===== src/rtl/modport_dff.sv =====
// Set/clear D register with complementary outputs, change pulse and saturating
// set/clear event counters; storage element behind the MP1 modport bundle.
module modport_dff #(
  parameter int WIDTH = 1,
  parameter int CNT_W = 8
) (
  input  logic             clk,
  input  logic             rst_n,
  input  logic [WIDTH-1:0] d,
  input  logic             s,
  input  logic             r,
  output logic [WIDTH-1:0] q,
  output logic [WIDTH-1:0] q_b,
  output logic             q_changed,
  output logic [CNT_W-1:0] set_cnt,
  output logic [CNT_W-1:0] clr_cnt
);

  localparam logic [CNT_W-1:0] CNT_MAX = '1;

  logic [1:0]       rst_sync;
  logic             run;
  logic [WIDTH-1:0] q_next;
  logic             set_inc;
  logic             clr_inc;

  // Release chain: state is frozen at its reset value until the chain starts
  // filling, so the second rising edge after rst_n rises is the first honoured.
  always_ff @(posedge clk or negedge rst_n) begin
    if (!rst_n) begin
      rst_sync <= 2'b00;
    end else begin
      rst_sync <= {rst_sync[0], 1'b1};
    end
  end

  assign run = |rst_sync;

  // Clear beats set, set beats data.
  always_comb begin
    q_next = q;
    if (r) begin
      q_next = '0;
    end else if (s) begin
      q_next = '1;
    end else begin
      q_next = d;
    end
  end

  assign set_inc = run & s & ~r;
  assign clr_inc = run & r;

  always_ff @(posedge clk or negedge rst_n) begin
    if (!rst_n) begin
      q         <= '0;
      q_b       <= '1;
      q_changed <= 1'b0;
    end else if (run) begin
      q         <= q_next;
      q_b       <= ~q_next;
      q_changed <= (q_next != q);
    end else begin
      q_changed <= 1'b0;
    end
  end

  // Counters stick at all ones instead of wrapping.
  always_ff @(posedge clk or negedge rst_n) begin
    if (!rst_n) begin
      set_cnt <= '0;
      clr_cnt <= '0;
    end else begin
      if (set_inc && (set_cnt != CNT_MAX)) begin
        set_cnt <= set_cnt + 1'b1;
      end
      if (clr_inc && (clr_cnt != CNT_MAX)) begin
        clr_cnt <= clr_cnt + 1'b1;
      end
    end
  end

endmodule


===== config.mk =====
export PLATFORM = ihp-sg13g2
export DESIGN_NAME = modport_dff
export DESIGN_NICKNAME = d
export VERILOG_FILES = /design/src/rtl/modport_dff.sv
export SDC_FILE = /design/constraint.sdc
export NUM_CORES = 1
export LEC_CHECK = 0
export BUFFER_PORTS_ARGS = -buffer_cell sg13g2_buf_4
export CORE_MARGIN = 30
export CORE_UTILIZATION = 35
export DETAILED_ROUTE_END_ITERATION = 8
export SETUP_SLACK_MARGIN = 0.5
export SLEW_MARGIN = 30
export SYNTH_ARGS = -nofsm -noshare
export SYNTH_HDL_FRONTEND = slang
export SYNTH_SLANG_ARGS = --single-unit

===== constraint.sdc =====
create_clock -name clk -period 1.2 [get_ports clk]
set_clock_uncertainty 0.05 [all_clocks]
set_input_delay 0.24 -clock clk [delete_from_list [all_inputs] [get_ports clk]]
set_output_delay 0.24 -clock clk [all_outputs]
set_load 0.01 [all_outputs]

==> flow_metrics.tcl, run 1 <==
set metrics [dict create \
    drt_iter0_drc 37 \
    arrival_ns 1.00 \
    syn-num-nets 94 \
    drv_slew 0 \
    place.gp.congestion 0.5015 \
    hp-class "reg -> reg" \
    final_area_mm2 0.002771 \
    layout-drive-gt1-share_pct 50.63 \
    yosysSeqAreaShare_pct 59.94 \
    tap_cells 0 \
    drc 0 \
    register_area_mm2 0.001065 \
    setup_tns_ns 0 \
    htree_num_levels 2 \
    critPathMaxFanout 2 \
    clkTransAtPathRegs_ns 0.05 \
    crit_path_cell_trace "nand4_1 -> nor3_2 -> and3_1 -> mux2_1" \
    via_per_inst 5.375 \
    antenna_found_initial 0 \
    drtPass1Iterations 4 \
    synth_cells 89 \
    root_buffer "buf_4" \
    clkSinkCount 21 \
    finalCritPeriodShare_pct 81.48 \
    end_kind "register" \
    drv_fanout 0 \
    setup_viol 0 \
    rsz0062_at_grt "true" \
    route.vias.total 860 \
    die_w_um 130.0 \
    postRouteAntennaNets 0 \
    multi_input_area_um2 685.8 \
    critPathTopFamily "simple AND/OR/NAND/NOR gates" \
    ys_top_cells_by_area "dfrbpq_1, a21oi_1, nor2_1" \
    status "finished, final reports clean" \
    cts_tree "built" \
    synth_seq_cells 21 \
    start_util_pct 36.25 \
    max-slew-margin-rel_pct 91.64 \
    die_area_mm2 0.01691 \
    yosysWarningCount 1 \
    p_leak_nw 147.0 \
    placed_area_mm2 0.002112 \
    grt_use_total_pct 3.125 \
    rows 18 \
    cts.path.max_buffers 2 \
    numCtsBuffers 5 \
    diodes 0 \
    io_buffers 23 \
    wl_per_cell_um 24.52 \
    vdd_drop_max_v 0.006659 \
    syn_area_per_cell_um2 19.29 \
    grt_max_degree 9 \
    max_stage_delay_ns 0.20 \
    critPathBufInv 0 \
    yosys.area.top_type_share_pct 59.94 \
    period_minus_slack_ns 0.9777 \
    fmax_mhz 1023 \
    synth.distinct_cells 22 \
    synth_area_mm2 0.001716 \
    hold_violations 0 \
    criticalPathCategory "reg -> reg" \
    synth_top_area_cell "dfrbpq_1" \
    final_nets 164 \
    die_y_um 130.0 \
    fillers 258 \
    grt_first_pass_wirelength_um 5781 \
    wl_um 3923 \
    startpoint_type "register" \
    hold_buffers 0 \
    insertion_delay_ns 0.19 \
    grt_pass1_vias 879 \
    area_delta_synth_final_pct 61.42 \
    pin_count 24 \
    worst_slew_pin_slew_ns 0.2096 \
    drv_cap 0 \
    grt-ovfl-total 0 \
    power.density_mw_per_mm2 978.6 \
    crit_slowest_cell "dfrbpq_2" \
    core_area_mm2 0.004736 \
    synthFlopType "dfrbpq_1" \
    dp_hpwl_um 2413 \
    required_ns 1.22 \
]
## sequential cells by signal (all words and copies together) (netlist names)
signal     count
clr_cnt        8
set_cnt        8
rst_sync       2
q              1
q_b            1
q_changed      1
## power breakdown
group          internal (mW)  switching [mW]
logic                  0.654           0.367
clock network          0.161           0.165
registers               1.25           0.112
## routing by layer
metal,vias to the layer above,routed length (um),global-route usage (%)
Metal2,373,2120,7.593
Metal3,21,1645,5.092
Metal4,0,157,0.1058
Metal5,-,0,0
Metal1,466,-,-
## cell usage after synthesis (all sizes together) (2+ instances only)
cell type  instances
dfrbpq            21
nor2              10
a21oi              9
inv                8
mux2               5
a21o               4
nand2              4
nand4              4
nor3               4
o21ai              4
and3               3
and4               3
nand2b             3
xnor2              2
## per-stage QoR
| stage | power [mW] | hold slack, ns | cells | util (%) | setup WS, ns |
|---|---|---|---|---|---|
| floorplan | 1.583 | 0.1549 | 89 | - | 0.2312 |
| global placement | 1.900 | 0.1599 | 115 | 44.60 | 0.1359 |
| detailed placement | 1.919 | 0.1626 | 115 | 44.60 | 0.1317 |
| CTS | 2.593 | 0.1785 | 154 | 56.28 | 0.2295 |
| global route | 2.837 | 0.1973 | 160 | 58.51 | 0.1858 |
| finish | 2.711 | 0.1848 | 160 | 58.51 | 0.2223 |
## final timing paths
check | startpoint | endpoint | slack, ns | depth (start not counted)
setup / recovery | set_cnt[1] | set_cnt[6] | 0.22 | 4
hold / removal | rst_sync[0] | rst_sync[1] | 0.18 | 0
setup reg to reg | set_cnt[1] | set_cnt[6] | 0.22 | 4
hold reg to reg | rst_sync[0] | rst_sync[1] | 0.18 | 0
max in group asynchronous | rst_n | clr_cnt[5] | 0.60 | 2
min in group asynchronous | rst_n | rst_sync[0] | 0.21 | 1
## worst reg2reg max path: cells and delay by family, from the launching register on
| kind | cells | stage delay [ns] |
|---|---|---|
| simple gates | 3 | 0.46 |
| flops | 1 | 0.20 |
| mux | 1 | 0.16 |
## layout by cell type (no fill, tap or decap), drive strengths merged
| cell type | synthesis | final |
|---|---|---|
| a21o | 4 | 4 |
| a21oi | 9 | 9 |
| and3 | 3 | 3 |
| and4 | 3 | 3 |
| buf | 0 | 68 |
| dfrbpq | 21 | 21 |
| inv | 8 | 11 |
| mux2 | 5 | 5 |
| nand2 | 4 | 4 |
| nand2b | 3 | 3 |
| nand3 | 1 | 1 |
| nand4 | 4 | 4 |
| nor2 | 10 | 10 |
| nor2b | 1 | 1 |
| nor3 | 4 | 4 |
| o21ai | 4 | 4 |
| or2 | 1 | 1 |
| tiehi | 1 | 1 |
| xnor2 | 2 | 2 |
| xor2 | 1 | 1 |
## logic make-up after synthesis
family	synth area share, %
xor+xnor	2.537
flops	59.94
buf+inv	2.537
compound gates	9.831
mux	5.497
other cells	0.4228
simple gates	19.24
## layout make-up
class                   count  share of cell area (%)
inverters                   8                   1.637
multi-input cells          59                   24.75
clock buffers               5                   2.620
flip-flops and latches     21                   38.44
clock inverters             3                  0.5894
tie cells                   1                  0.2620
repair buffers             63                   31.70
## repair_timing
action / 4_1_cts / 5_1_grt
resized for setup: 39 / 10
setup buffers: 31 / 6
pin swaps: 19 / 7
setup endpoints to repair: 37 / 37
endpoints found under the hold margin: 0 / 0
(Power assumes the default switching activity.)
==> inputs of run 2 (changes only) <==
--- a/config.mk
+++ b/config.mk
@@ -5,6 +5,7 @@
 export SDC_FILE = /design/constraint.sdc
 export NUM_CORES = 1
 export LEC_CHECK = 0
+export ABC_AREA = 1
 export BUFFER_PORTS_ARGS = -buffer_cell sg13g2_buf_4
 export CORE_MARGIN = 30
 export CORE_UTILIZATION = 35
==> constraint.sdc (replaced) <==
create_clock -name clk -period 0.8 [get_ports clk]
set_clock_uncertainty 0.05 [all_clocks]
set_input_delay 0.16 -clock clk [delete_from_list [all_inputs] [get_ports clk]]
set_output_delay 0.16 -clock clk [all_outputs]
set_load 0.01 [all_outputs]
==> flow_metrics.tcl, run 2 <==
set metrics [dict create \
    syn_area_per_cell_um2 15.17 \
    postRouteAntennaNets 0 \
    rsz0062_at_grt "true" \
    wl_per_cell_um 20.69 \
    finalCritPeriodShare_pct 117.7 \
    synth_seq_cells 21 \
    violations "setup timing" \
    yosys.area.top_type_share_pct 54.26 \
    grt_max_degree 9 \
    rows 19 \
    yosysMostFrequentCell "nand2_1" \
    hold_violations 0 \
    drt_iter0_drc 49 \
    period_minus_slack_ns 0.9417 \
    place.gp.congestion 0.5084 \
    numCtsBuffers 5 \
    criticalPathCategory "reg -> reg" \
    synth.distinct_cells 18 \
    syn-num-nets 130 \
    root_buffer "buf_4" \
    max_stage_delay_ns 0.21 \
    io_buffers 23 \
    reg_top3 "clr_cnt x8, set_cnt x8, rst_sync x2" \
    yosysWarningCount 1 \
    diodes 0 \
    status "finished with violations" \
    via_per_inst 4.959 \
    die_y_um 133.6 \
    synth_area_mm2 0.001896 \
    insertion_delay_ns 0.19 \
    drv_fanout 0 \
    end_kind "register" \
    ys_top_cells_by_area "dfrbpq_1, nand2_1, nand3_1" \
    synth_cells 125 \
    cts_tree "built" \
    hp-class "in -> async" \
    antenna_found_initial 0 \
    yosysSeqAreaShare_pct 54.26 \
    start_util_pct 36.18 \
    htree_num_levels 2 \
    critPathMaxFanout 4 \
    p_leak_nw 154.7 \
    setup_tns_ns -1.883 \
    route.vias.total 1076 \
    max-slew-margin-rel_pct 94.15 \
    grt-ovfl-total 0 \
    layout_commonest_cell "buf_1" \
    power.density_mw_per_mm2 1096 \
    clkSinkCount 21 \
    grt_pass1_vias 1092 \
    drc 0 \
    setup_viol 21 \
    yosys-top-cells-count "nand2_1, dfrbpq_1, inv_1" \
    critPathTopFamily "simple AND/OR/NAND/NOR gates" \
    wl_um 4489 \
    vdd_drop_max_v 0.01046 \
    core_area_mm2 0.005240 \
    finalWorstSetupSlack_ns -0.1417 \
    arrival_ns 0.97 \
    required_ns 0.83 \
    final_nets 221 \
    pin_count 24 \
    worst_slew_pin_slew_ns 0.1466 \
    cts.path.max_buffers 2 \
    fmax_mhz 1062 \
    clkTransAtPathRegs_ns 0.05 \
    drv_slew 0 \
    synth_top_area_cell "dfrbpq_1" \
    grt_use_total_pct 3.471 \
    synthFlopType "dfrbpq_1" \
    critPathBufInv 0 \
    crit_path_cell_trace "nand3_1 -> nor3_2 -> nand3_1 -> nor2_1 -> nor2_1" \
    drtPass1Iterations 4 \
    crit_slowest_cell "dfrbpq_2" \
    grt_first_pass_wirelength_um 6976 \
    startpoint_type "register" \
    tap_cells 0 \
    layout-drive-gt1-share_pct 46.08 \
    final_cell_mix "buf_1, buf_8, nand2_1" \
    drv_cap 0 \
    dp_hpwl_um 3284 \
    die_w_um 133.6 \
    die_area_mm2 0.01785 \
    area_delta_synth_final_pct 73.78 \
    hold_ws_ns 0.09829 \
]
run 2: cell count changes after synthesis, sizes merged, moves of 3 or more:
cell	change
nand2	+30
nand3	+14
inv	+10
a21oi	-5
mux2	-5
a21o	-4
and3	-3
and4	-3
run 2: where the power goes:
group | switching (mW) | internal, mW | total, mW
Sequential | 0.103 | 1.71 | 1.81
Combinational | 0.499 | 0.817 | 1.32
Clock | 0.246 | 0.242 | 0.488
Total | 0.848 | 2.76 | 3.61
run 2: worst paths after layout:
path | cells after the start | start | slack (ns) | endpoint
worst min-delay path | 1 | rst_n | 0.1 | clr_cnt[5]
min in group clk | 4 | r | 0.19 | q_changed
worst max register to register | 5 | set_cnt[1] | -0.14 | set_cnt[6]
worst max-delay path | 5 | set_cnt[1] | -0.14 | set_cnt[6]
worst min register to register | 1 | rst_sync[0] | 0.24 | rst_sync[1]
max in group asynchronous | 2 | rst_n | 0.50 | set_cnt[6]
run 2: logic make-up after synthesis:
kind of cell    Yosys count  synth area share [%]
other cells               1                0.3828
compound gates           10                 4.785
xor+xnor                  7                 5.359
buf+inv                  19                 6.029
simple gates             67                 29.19
flops                    21                 54.26
run 2: layer usage:
layer / wire length (um) / track usage (%) / part of all wire, %
Metal5: 4 / 0 / 0.089
Metal4: 105 / 0 / 2.3
Metal3: 1795 / 5.394 / 40
Metal2: 2583 / 8.856 / 58
run 2: layout make-up:
type                            instances  area, um^2
Sequential cell                        21        1060
Tie cell                                1       7.258
Multi-Input combinational cell         84       820.1
Timing Repair Buffer                   85        1210
Fill cell                             269        1945
Clock inverter                          3       16.33
Inverter                               18       108.9
Clock buffer                            5       72.58
run 2: worst reg2reg max path: stages (launching register included):
cell	delay, ns
dfrbpq_2	0.21
nand3_1	0.12
nor3_2	0.15
nand3_1	0.15
nor2_1	0.09
nor2_1	0.06
run 2: what timing repair did:
action,CTS,global route
cloned,0,0
hold buffers,0,0
hold endpoints to repair,0,0
resized for setup,48,15
setup buffers,15,15
pin swaps,2,3
setup endpoints to repair,56,39
run 2: per-stage QoR:
stage / power, mW / util [%] / cell area (um^2) / setup slack (ns) / instances
floorplan: 2.175 / - / 1969 / -0.1431 / 125
global placement: 2.616 / 48.48 / 2540 / -0.06453 / 179
detailed placement: 2.648 / 48.48 / 2540 / -0.09447 / 179
CTS: 3.456 / 58.97 / 3090 / -0.1155 / 202
global route: 3.801 / 62.88 / 3295 / -0.2343 / 217
finish: 3.613 / 62.88 / 3295 / -0.1417 / 217
==> inputs of run 3 (changes only) <==
--- a/config.mk
+++ b/config.mk
@@ -10,6 +10,7 @@
 export CORE_MARGIN = 30
 export CORE_UTILIZATION = 35
 export DETAILED_ROUTE_END_ITERATION = 8
+export REMOVE_ABC_BUFFERS = 1
 export SETUP_SLACK_MARGIN = 0.5
 export SLEW_MARGIN = 30
 export SYNTH_ARGS = -nofsm -noshare
==> constraint.sdc (replaced) <==
create_clock -name clk -period 0.85 [get_ports clk]
set_clock_uncertainty 0.05 [all_clocks]
set_input_delay 0.0425 -clock clk [delete_from_list [all_inputs] [get_ports clk]]
set_output_delay 0.0425 -clock clk [all_outputs]
set_load 0.01 [all_outputs]
==> flow_metrics.tcl, run 3 (synthesis gave the netlist of run 2 again) <==
set metrics [dict create \
    drv_fanout 0 \
    cts_tree "built" \
    rows 19 \
    layout_commonest_cell "buf_1" \
    violations "setup timing" \
    drv_cap 0 \
    numCtsBuffers 5 \
    dp.cells 179 \
    multi_input_area_um2 825.6 \
    period_minus_slack_ns 0.9727 \
    io_buffers 23 \
    dp_hpwl_um 3019 \
    clkSinkCount 21 \
    setup_tns_ns -1.450 \
    placed_area_mm2 0.002460 \
    final_nets 219 \
    cts.path.max_buffers 2 \
    tap_cells 0 \
    antenna_found_initial 0 \
    via_per_inst 5.088 \
    drv_slew 0 \
    wl_metal4_um 33 \
    root_buffer "buf_4" \
    setup_viol 16 \
    htree_num_levels 2 \
    hold_ws_ns 0.0005716 \
    totalPowerFinal_mw 3.456 \
    route.vias.total 1094 \
    final_area_mm2 0.003217 \
    wl_um 4609 \
    criticalPathCategory "reg -> reg" \
    hold_violations 0 \
    startpoint_type "register" \
    grt_max_degree 9 \
    grt_first_pass_wirelength_um 7005 \
    pre_cts_ws_ns -0.1172 \
    drtPass1Iterations 4 \
    hp-class "in -> async" \
    status "finished with violations" \
    wl_metal2_um 2779 \
    diodes 0 \
    die_w_um 133.6 \
    wl_metal3_um 1796 \
    r2r_cells 7 \
    insertion_delay_ns 0.20 \
    worst_slew_pin_slew_ns 0.1599 \
    drt_iter0_drc 89 \
    layout-drive-gt1-share_pct 43.72 \
    die_y_um 133.6 \
    grt_pass1_vias 1100 \
    core_area_mm2 0.005240 \
    power.density_mw_per_mm2 1074 \
    p_leak_nw 156.7 \
    finalWorstSetupSlack_ns -0.1227 \
    start_util_pct 36.18 \
    place.gp.congestion 0.5185 \
    end_kind "register" \
    reg_top3 "clr_cnt x8, set_cnt x8, rst_sync x2" \
    fmax_mhz 1028 \
    pin_count 24 \
    max-slew-margin-rel_pct 93.62 \
    clkTransAtPathRegs_ns 0.05 \
    arrival_ns 0.99 \
    fillers 282 \
    final_core_util_pct 61.39 \
    wl_per_cell_um 21.44 \
    die_area_mm2 0.01785 \
    rsz0062_at_grt "true" \
    finalCritPeriodShare_pct 114.4 \
    grt-ovfl-total 0 \
    vdd_drop_max_v 0.01438 \
    area_delta_synth_final_pct 69.67 \
    register_area_mm2 0.001054 \
    drc 0 \
    grt_use_total_pct 3.561 \
    layout.cells.non_filler 215 \
    critPathMaxFanout 6 \
    postRouteAntennaNets 0 \
    final_cell_mix "buf_1, buf_8, nand2_1" \
    required_ns 0.87 \
]
[run 3: timing repair]
action / in CTS / in global routing
hold endpoints to repair: 2 / 4
setup endpoints to repair: 44 / 39
pin swaps: 5 / 6
setup buffers: 20 / 8
gates resized for setup: 64 / 20
[run 3: layer usage]
layer / track usage [%] / share of wire (%) / vias to the layer above
Metal5: 0 / 0 / -
Metal4: 0 / 0.72 / 0
Metal3: 5.354 / 39 / 12
Metal2: 9.321 / 60 / 488
Metal1: - / - / 594
[run 3: cell type report]
class	count	area share, %
repair buffers	83	35.25
flip-flops and latches	21	32.77
multi-input cells	84	25.66
inverters	18	3.328
clock buffers	5	2.256
clock inverters	3	0.5076
tie cells	1	0.2256
[run 3: final timing paths]
kind / startpoint / to / slack, ns
worst max-delay path: set_cnt[0] / set_cnt[4] / -0.12
worst min-delay path: rst_n / clr_cnt[5] / 0.0006
min in group clk: d / q_changed / 0.09
worst max register to register: set_cnt[0] / set_cnt[4] / -0.12
max in group asynchronous: rst_n / set_cnt[6] / 0.55
worst min register to register: clr_cnt[5] / clr_cnt[5] / 0.29
[run 3: power breakdown]
group	internal (mW)	switching, mW	total [mW]
registers	1.60	0.0981	1.70
logic	0.809	0.481	1.29
clock network	0.228	0.242	0.469
[run 3: worst max-delay path, cell delays in order, from the launching register on]
cell	delay (ns)
dfrbpq_2	0.21
nand2_2	0.07
nor3_2	0.09
nand4_1	0.12
buf_4	0.11
nand2_2	0.08
nand2_2	0.09
nand2_2	0.04
